$ cat config.mk
export PLATFORM = ihp-sg13g2
export DESIGN_NAME = pmp_scan_ctrl
export DESIGN_NICKNAME = d
export VERILOG_FILES = /design/src/rtl/cep_define.sv /design/src/rtl/addr_check_n.sv /design/src/rtl/pmp_scan_ctrl.sv
export SDC_FILE = /design/constraint.sdc
export NUM_CORES = 1
export LEC_CHECK = 0
export BUFFER_PORTS_ARGS = -buffer_cell sg13g2_buf_2
export CORE_UTILIZATION = 30
export DETAILED_ROUTE_END_ITERATION = 6
export MAX_ROUTING_LAYER = Metal4
export PLACE_DENSITY = 0.61
export SYNTH_ARGS = -nofsm -noshare
export SYNTH_HDL_FRONTEND = slang
export SYNTH_SLANG_ARGS = --single-unit
$ cat constraint.sdc
create_clock -name clk -period 6.83 [get_ports clk]
set_input_delay 0.683 -clock clk [delete_from_list [all_inputs] [get_ports clk]]
set_output_delay 0.683 -clock clk [all_outputs]
set_load 0.005 [all_outputs]
$ cat src/rtl/cep_define.sv
// Shared PMP definitions: A-mode codes, access types, cfg bit positions, scan FSM states.
package cep_define;

    // Address-matching modes held in cfg bits [4:3]
    localparam logic [1:0] OFF   = 2'd0;
    localparam logic [1:0] TOR   = 2'd1;
    localparam logic [1:0] NA4   = 2'd2;
    localparam logic [1:0] NAPOT = 2'd3;

    // Access types carried on req_type; code 3 is illegal
    localparam logic [1:0] ACC_R = 2'd0;
    localparam logic [1:0] ACC_W = 2'd1;
    localparam logic [1:0] ACC_X = 2'd2;

    // Bit positions inside one pmpcfg byte
    localparam int unsigned CFG_R    = 0;
    localparam int unsigned CFG_W    = 1;
    localparam int unsigned CFG_X    = 2;
    localparam int unsigned CFG_A_LO = 3;
    localparam int unsigned CFG_L    = 7;

    typedef enum logic [1:0] {
        IDLE,
        SCAN,
        RESP
    } pmp_scan_state_t;

endpackage

$ cat src/rtl/addr_check_n.sv
// Combinational range check of one access against one PMP entry (pmpaddr holds byte address >> 2).
module addr_check_n
    import cep_define::*;
(
    input  logic [31:0] addr_i,
    input  logic [1:0]  size_i,
    input  logic [31:0] addr_n_i,
    input  logic [31:0] addr_n_1_i,
    input  logic [1:0]  a_n_i,
    output logic        match_o
);

    logic [33:0] start_a;
    logic [33:0] end_a;
    logic [33:0] lo;
    logic [33:0] hi;
    logic [31:0] mask;

    // Whole access (first..last byte) must fall inside the entry's region
    always_comb begin
        start_a = {2'b00, addr_i};
        end_a   = start_a + ((34'd1 << size_i) - 34'd1);
        lo      = {addr_n_1_i, 2'b00};
        hi      = {addr_n_i, 2'b00};
        mask    = addr_n_i ^ (addr_n_i + 32'd1);
        match_o = 1'b0;
        case (a_n_i)
            OFF:     match_o = 1'b0;
            TOR:     match_o = (start_a >= lo) && (end_a < hi);
            NA4:     match_o = (start_a[33:2] == addr_n_i) && (end_a[33:2] == addr_n_i);
            NAPOT:   match_o = ((start_a[33:2] | mask) == (addr_n_i | mask)) &&
                               ((end_a[33:2]   | mask) == (addr_n_i | mask));
            default: match_o = 1'b0;
        endcase
    end

endmodule

$ cat src/rtl/pmp_scan_ctrl.sv
// Sequential PMP checker: walks entries one per cycle through a shared addr_check_n.
module pmp_scan_ctrl
    import cep_define::*;
#(
    parameter int unsigned N_ENTRIES = 16,
    parameter int unsigned IDX_W     = (N_ENTRIES > 1) ? $clog2(N_ENTRIES) : 1
) (
    input  logic                    clk,
    input  logic                    rst,
    input  logic                    req_valid,
    output logic                    req_ready,
    input  logic [31:0]             req_addr,
    input  logic [1:0]              req_size,
    input  logic [1:0]              req_type,
    input  logic                    req_priv,
    input  logic [8*N_ENTRIES-1:0]  pmpcfg_i,
    input  logic [32*N_ENTRIES-1:0] pmpaddr_i,
    input  logic                    cfg_write,
    output logic                    resp_valid,
    input  logic                    resp_ready,
    output logic                    resp_fault,
    output logic                    resp_hit,
    output logic [IDX_W-1:0]        resp_entry
);

    localparam logic [IDX_W-1:0] LAST_IDX = IDX_W'(N_ENTRIES - 1);

    pmp_scan_state_t  state_q;
    logic [IDX_W-1:0] idx_q;
    logic [31:0]      addr_q;
    logic [1:0]       size_q;
    logic [1:0]       type_q;
    logic             priv_q;
    logic             req_ready_q;
    logic             resp_valid_q;
    logic             resp_fault_q;
    logic             resp_hit_q;
    logic [IDX_W-1:0] resp_entry_q;

    logic [7:0]  cfg_arr  [N_ENTRIES];
    logic [31:0] addr_arr [N_ENTRIES];

    logic [7:0]  cfg_sel;
    logic [31:0] addr_n;
    logic [31:0] addr_n_1;
    logic        match;
    logic        perm;
    logic        illegal;
    logic        fault_hit;
    logic        fault_miss;
    logic        unused_cfg_bits;

    // Unpack the flat CSR buses into per-entry views
    for (genvar g = 0; g < N_ENTRIES; g++) begin : g_unpack
        assign cfg_arr[g]  = pmpcfg_i[8*g +: 8];
        assign addr_arr[g] = pmpaddr_i[32*g +: 32];
    end

    // Select the entry under test and derive its permission outcome
    always_comb begin
        cfg_sel  = cfg_arr[idx_q];
        addr_n   = addr_arr[idx_q];
        addr_n_1 = (idx_q == '0) ? 32'h0 : addr_arr[idx_q - IDX_W'(1)];
        case (type_q)
            ACC_R:   perm = cfg_sel[CFG_R];
            ACC_W:   perm = cfg_sel[CFG_W];
            ACC_X:   perm = cfg_sel[CFG_X];
            default: perm = 1'b0;
        endcase
        illegal    = (type_q == 2'd3);
        fault_hit  = illegal | ((priv_q && !cfg_sel[CFG_L]) ? 1'b0 : !perm);
        fault_miss = illegal | !priv_q;
    end

    assign unused_cfg_bits = ^cfg_sel[6:5];

    addr_check_n u_addr_check (
        .addr_i     (addr_q),
        .size_i     (size_q),
        .addr_n_i   (addr_n),
        .addr_n_1_i (addr_n_1),
        .a_n_i      (cfg_sel[CFG_A_LO +: 2]),
        .match_o    (match)
    );

    // Scan FSM with registered handshake and result outputs
    always_ff @(posedge clk) begin
        if (rst) begin
            state_q      <= IDLE;
            idx_q        <= '0;
            addr_q       <= '0;
            size_q       <= '0;
            type_q       <= '0;
            priv_q       <= 1'b0;
            req_ready_q  <= 1'b1;
            resp_valid_q <= 1'b0;
            resp_fault_q <= 1'b0;
            resp_hit_q   <= 1'b0;
            resp_entry_q <= '0;
        end else begin
            case (state_q)
                IDLE: begin
                    if (req_valid && req_ready_q) begin
                        addr_q      <= req_addr;
                        size_q      <= req_size;
                        type_q      <= req_type;
                        priv_q      <= req_priv;
                        idx_q       <= '0;
                        req_ready_q <= 1'b0;
                        state_q     <= SCAN;
                    end
                end
                SCAN: begin
                    if (cfg_write) begin
                        idx_q <= '0;
                    end else if (match) begin
                        resp_valid_q <= 1'b1;
                        resp_hit_q   <= 1'b1;
                        resp_entry_q <= idx_q;
                        resp_fault_q <= fault_hit;
                        state_q      <= RESP;
                    end else if (idx_q == LAST_IDX) begin
                        resp_valid_q <= 1'b1;
                        resp_hit_q   <= 1'b0;
                        resp_entry_q <= '0;
                        resp_fault_q <= fault_miss;
                        state_q      <= RESP;
                    end else begin
                        idx_q <= idx_q + IDX_W'(1);
                    end
                end
                RESP: begin
                    if (resp_ready) begin
                        resp_valid_q <= 1'b0;
                        req_ready_q  <= 1'b1;
                        state_q      <= IDLE;
                    end
                end
                default: state_q <= IDLE;
            endcase
        end
    end

    assign req_ready  = req_ready_q;
    assign resp_valid = resp_valid_q;
    assign resp_fault = resp_fault_q;
    assign resp_hit   = resp_hit_q;
    assign resp_entry = resp_entry_q;

endmodule

== Word level (Yosys, flattened, before mapping) ==
Cells that the tools add are included.

* Register bits: 51
* Input port bits: 682

* Add/sub/neg operators: 5
* $lt $le $gt $ge: 4
* Eq/ne operators: 19
* Shifts and indexed selects: 1
* Multiplexer cells: 38
* Bitwise logic cells: 9
* Reduce and logical (&&, ||, !) cells: 22

{| class="wikitable"
|+ Operator list
! cell !! count
|-
| binary-select mux 32 bit (select 4 bit) || 2
|-
| 2-to-1 mux 32 bit || 5
|-
| equality test 32 bit || 3
|-
| OR 32 bit || 2
|-
| adder 32 x 34 -> 34 bit || 1
|-
| greater-or-equal comparator 32 x 34 -> 1 bit || 1
|-
| less-than comparator 34 bit || 1
|-
| left shift 1 x 2 -> 34 bit (first input constant) || 1
|-
| subtractor 34 x 1 -> 34 bit (second input constant) || 1
|-
| adder 32 x 1 -> 32 bit (second input constant) || 1
|-
| binary-select mux 8 bit (select 4 bit) || 1
|-
| equality test 30 x 32 -> 1 bit || 1
|-
| OR 30 x 32 -> 32 bit || 1
|-
| XOR 32 bit || 1
|-
| 2-to-1 mux 4 bit || 6
|-
| 2-to-1 mux 8 bit || 2
|-
| AND reduction 4 bit || 3
|-
| 2-to-1 mux 1 bit || 11
|-
| equality test 2 bit (second input constant) || 5
|-
| greater-or-equal comparator 5 bit (second input constant) || 2
|-
| 2-to-1 mux 2 bit || 5
|-
| inverter 4 -> 5 bit || 2
|-
| != test 3 bit (second input constant) || 3
|-
| one-hot mux 4 bit (2 select lines) || 1
|-
| 18 further kinds || 36
|}

== Depth between registers and ports, before layout ==
* Word-level depth: 13
* Gate-level depth with buffers: 23

== Modules after synthesis ==
A second synthesis with hierarchy kept.

* Cells, all modules: 2194
* Area, all modules: 28778.7 µm²

{| class="wikitable"
|+ Modules (own cells, without submodules)
! module !! instances !! cells each !! area an instance (µm²)
|-
| pmp_scan_ctrl || 1 || 1421 || 21054.0
|-
| addr_check_n || 1 || 773 || 7724.7
|}

== Worst setup path after synthesis ==
Ideal clock, no wire load.

* Path kind: input port to flip-flop
* From: input pmpaddr_i[128]
* To: register idx_q[2]
* Library setup time: 0.119 ns
* Data arrival time: 2.665 ns
* Data required time: 6.711 ns
* Slack: 4.046 ns
* Stages on the path: 17
* Cell sequence: mux2_1 mux4_1 mux2_1 buf_1 inv_1 or3_1 buf_1 nor4_2 and2_1 a21oi_1 or4_1 or4_1 o21ai_1 a21oi_2 buf_8 a221oi_1 a21o_1

* Cells in the longest elaborated chain, start to end: 11
* Elaborated cells on any way between the ends: 24
* Classes of those cells: add/sub: 1; order compare: 2; eq/ne: 5; mux: 8; bitwise: 4; reduce/logical: 4

{| class="wikitable"
|+ RTL lines
! what !! RTL line !! source
|-
| start, declared || pmp_scan_ctrl.sv:17 || <nowiki>input logic [32*N_ENTRIES-1:0] pmpaddr_i,</nowiki>
|-
| binary-select mux 32 bit (select 4 bit) || pmp_scan_ctrl.sv:62 || <nowiki>addr_n = addr_arr[idx_q];</nowiki>
|-
| 2-to-1 mux 32 bit (not written as such) (2 in series) || pmp_scan_ctrl.sv:62 ||
|-
| adder 32 x 1 -> 32 bit || addr_check_n.sv:25 || <nowiki>mask = addr_n_i ^ (addr_n_i + 32'd1);</nowiki>
|-
| XOR 32 bit || addr_check_n.sv:25 ||
|-
| OR 30 x 32 -> 32 bit, or another cell as far along || addr_check_n.sv:31 || <nowiki>NAPOT: match_o = ((start_a[33:2] | mask) == (addr_n_i | mask)) &&</nowiki>
|-
| equality test 32 bit (on tied branches) || addr_check_n.sv:31, addr_check_n.sv:32 ||
|-
| logical AND 1 bit || addr_check_n.sv:31 ||
|-
| one-hot mux 1 bit (4 select lines) (*) || addr_check_n.sv:27 || <nowiki>case (a_n_i)</nowiki>
|-
| != test 3 bit (no source line) (*) || -- ||
|-
| AND reduction 4 bit (no source line) (*) || -- ||
|-
| end signal, assigned || pmp_scan_ctrl.sv:129 || <nowiki>idx_q <= idx_q + IDX_W'(1);</nowiki>
|-
| end, declared || pmp_scan_ctrl.sv:29 || <nowiki>logic [IDX_W-1:0] idx_q;</nowiki>
|}

Every way passes the cells marked *; elsewhere a longest branch is shown, timed or not. The select of a mux whose other input is x is not followed.
A chain may end at the register's enable or synchronous reset.

== Worst setup path after layout ==
* From: register idx_q[0]
* To: register resp_entry_q[1] (netlist: resp_entry[1])

* Cells in the longest elaborated chain, start to end: 12
* Elaborated cells on any way between the ends: 37
* Classes of those cells: add/sub: 2; order compare: 2; eq/ne: 8; mux: 12; bitwise: 6; reduce/logical: 7

{| class="wikitable"
|+ RTL lines
! what !! RTL line !! source
|-
| inverter 4 -> 5 bit (not written as such) || pmp_scan_ctrl.sv:61, pmp_scan_ctrl.sv:62 ||
|-
| binary-select mux 32 bit (select 4 bit) || pmp_scan_ctrl.sv:62 ||
|-
| 2-to-1 mux 32 bit (not written as such) (2 in series) || pmp_scan_ctrl.sv:62 ||
|-
| adder 32 x 1 -> 32 bit || addr_check_n.sv:25 ||
|-
| XOR 32 bit || addr_check_n.sv:25 ||
|-
| OR 30 x 32 -> 32 bit, or another cell as far along || addr_check_n.sv:31 ||
|-
| equality test 32 bit (on tied branches) || addr_check_n.sv:31, addr_check_n.sv:32 ||
|-
| logical AND 1 bit || addr_check_n.sv:31 ||
|-
| one-hot mux 1 bit (4 select lines) || addr_check_n.sv:27 ||
|-
| nonzero test 2 bit (no source line) || -- ||
|-
| AND reduction 3 bit (no source line) || -- ||
|-
| end signal, assigned || pmp_scan_ctrl.sv:119 || <nowiki>resp_entry_q <= idx_q;</nowiki>
|-
| end, declared || pmp_scan_ctrl.sv:38 || <nowiki>logic [IDX_W-1:0] resp_entry_q;</nowiki>
|}

Parallel ways exist; a longest one is shown, timed or not. The select of a mux whose other input is x is not followed.

==> flow_summary.ini <==
[place]
postPlaceCellArea_um2 = 34530
dpl.hpwl_um = 121700
io_buffers = 657
gp_congestion = 0.8255
placed_cells = 3242

[yosys]
synth_cell_types = 40
synth_largest_area_cell = o21ai_1
syn_inst = 2560
muxShareOfSynthArea_pct = 16.03
synthFlopType = dfrbpq_1
ys_ff_latch = 51
synth_xor_area_share_pct = 2.976
synth_simple_gate_area_share_pct = 31.28
syn_area_um2 = 29760
netlist.area_leader.share_pct = 9.970
synth.area.top_cells = o21ai_1 10%, mux2_1 8.6%, dfrbpq_1 8.4%
synth.most_common_cell = o21ai_1
synthTopCellsByCount = 327 x o21ai_1, 228 x nand2_1, 227 x nor2_1
synth_comb_area_leader = simple AND/OR/NAND/NOR gates
synth-compound-area-share_pct = 27.26
yosysWarnings = 1
syn_avg_cell_area_um2 = 11.62
yosysSeqAreaShare_pct = 8.397

[clock_network]
cts.sink_count = 51
post-cts-setup-buffer-count = 0
clock_latency_ns = 0.17
ctsRootBufferMaster = buf_16
ctsResizeCount = 0
cts_tree = built
hold_buffers = 0
ctsHtreeMaxLevel = 3
cts-buffers-inserted = 9
path_clk_slew_ns = 0.02
clk_path_buf_depth = 2

[sta]
max_freq_mhz = 221.9
slew_violations = 0
fin_crit_sh_pct = 65.98
worst_slew_pin_slew_ns = 0.9150
finalSetupTns_ns = 0
hold_slack_ns = 0.3020
finalClockSkew_ns = 0.002665
rsz0062_at_grt = false
timing_hold_violations_final = 0
slew-limit-headroom_pct = 63.51
setup_viol = 0
fanout_violations = 0
period_needed_ns = 4.507

[run_status]
status = complete, no violations

[hold_path]
hold_path.startpoint = resp_entry[2]
hold_depth = 2
hold_class = reg2reg
min_to = resp_entry[2]

[setup_path]
critPathBufInv = 9
crit_required_ns = 6.87
regToRegSetupSlack_ns = 2.32
critical_path_class = reg2reg
worstReg2RegEnd = resp_entry[1]
cpMostUsedCell = buf_1
cp_cell_sequence = buf_1, buf_1, buf_1, buf_1, buf_1, buf_1, buf_1, buf_1, o21ai_1, a22oi_1, nand3_1, a221oi_1, and4_1, a221oi_1, nor3_1, o21ai_1, a21oi_2, buf_1, a21oi_2, nand2b_1, a21oi_1
critPathLaunch = idx_q[0]
startpoint_type = flop
reg2reg_from = idx_q[0]
worst_path_max_delay_cell = a22oi_1
critPathTopFamily = buffers and inverters
worstSetupEndpointType = flop
arrival_ns = 4.55
r2r_cells = 21
worst_path_largest_cell_delay_ns = 0.48
critPathMaxFanout = 8

[layout]
syn2layout_area_growth_pct = 17.59
fin_area_um2 = 34990
drive_gt1_share_pct = 20.98
post-route-util_pct = 35.91
instances_no_fill = 3261
nets = 3935

[drt]
vias_per_cell = 7.089
routed-via-count = 23117
antenna_left = 0
first_pass_iters = 5
drc = 0
wirelength_um = 138900
wl_per_cell_um = 42.58
first_iter_violations = 2234

[die]
dieArea_um2 = 122500
nWellTaps = 0
die_x_um = 350.0
core_region_area_um2 = 97450
rows = 82
die_h_um = 350.0
ios = 690
start_util_pct = 30.54

[global_route]
grt_overflow_total = 0
grt_max_degree = 9
track_usage_pct = 19.37
grt_pass1_vias = 22128
grt_pass1_wl_um = 189400
antenna_found_initial = 5

[power_and_ir_drop]
ir_worst_vdd_mv = 1.414
powerDensity_nw_per_um2 = 39.82
leakage_nw = 3992

[flow_run]
max-cap-violations = 0
-- worst max path at each step --
| stage | endpoint | slack [ns] | depth (start not counted) |
|---|---|---|---|
| final | resp_entry[1] | 2.32 | 21 |
| after CTS | resp_entry[1] | 2.51 | 21 |
| after floorplan | idx_q[2] | 4.05 | 17 |
| after detailed placement | resp_entry[1] | 2.52 | 21 |
| after global routing | resp_entry[2] | 2.15 | 21 |
| after global placement | resp_entry[3] | 2.58 | 22 |
-- worst reg2reg max path: stages, from the launching register on --
cell,delay [ns]
dfrbpq_1,0.30
buf_1,0.22
buf_1,0.19
buf_1,0.22
buf_1,0.23
buf_1,0.23
buf_1,0.25
buf_1,0.20
buf_1,0.22
o21ai_1,0.09
a22oi_1,0.48
nand3_1,0.18
a221oi_1,0.23
and4_1,0.21
a221oi_1,0.12
nor3_1,0.15
o21ai_1,0.11
a21oi_2,0.20
buf_1,0.20
a21oi_2,0.14
nand2b_1,0.11
a21oi_1,0.07
-- per-layer routing --
metal / vias to the layer above / global-route usage [%] / routed length, µm
Metal1: 10617 / - / -
Metal2: 11203 / 33.24 / 63370
Metal3: 1297 / 23.23 / 64210
Metal4: 0 / 0.6737 / 11280
Metal5: - / - / 0
-- cells by family (layout without fill, tap and decap cells) --
family                 count (synthesis)  count (layout)
buffers and inverters                411            1057
XOR/XNOR                              61              61
multiplexers                         199             199
flip-flops                            51              51
AND/OR/NAND/NOR                     1055            1055
other                                  1              56
AO/OA/AOI/OAI                        782             782
-- state kept, by name (all words and copies together), names as in the netlist --
signal / count
size_q: 2
state_q: 2
addr_q: 32
resp_entry: 4
resp_valid: 1
resp_hit: 1
req_ready: 1
type_q: 2
priv_q: 1
resp_fault: 1
idx_q: 4
-- through the flow --
step / power [W] / worst slack, ns
finish: 0.001394 / 2.323
global route: 0.001455 / 2.147
floorplan: 0.0008249 / 4.046
CTS: 0.001377 / 2.508
detailed placement: 0.001082 / 2.524
global placement: 0.001079 / 2.581
-- power breakdown --
part | switching, W | internal (W)
Clock | 0.0000945 | 0.000194
Combinational | 0.000361 | 0.000300
Sequential | 0.0000161 | 0.000424
Total | 0.000472 | 0.000918
-- cell type report --
type                       count  area, µm²
antenna                        5      27.22
clock buffer                   9      408.2
clock inverter                 5      27.22
fill                        6803      62460
inverter                     100      547.9
multi-input combinational   2097      23080
sequential                    51       2498
tie                           51      370.1
timing repair buffer         943       8036
-- cells in the final DEF (no fill, tap or decap), drive strengths merged --
| cell | count |
|---|---|
| xnor2 | 55 |
| nand4 | 34 |
| nor3 | 64 |
| a22oi | 99 |
| mux2 | 141 |
| a21o | 43 |
| antennanp | 5 |
| tiehi | 51 |
| or2 | 62 |
| mux4 | 58 |
| dfrbpq | 51 |
| nand2b | 145 |
| a21oi | 190 |
| or3 | 18 |
| and3 | 11 |
| a221oi | 123 |
| nand2 | 230 |
| and2 | 56 |
| and4 | 15 |
| nor4 | 42 |
| or4 | 9 |
| nor2b | 31 |
| nand3 | 75 |
| inv | 105 |
| o21ai | 327 |
| buf | 952 |
| nand3b | 33 |
| xor2 | 6 |
| nor2 | 230 |
No activity file was read; power rests on OpenSTA's default activity.
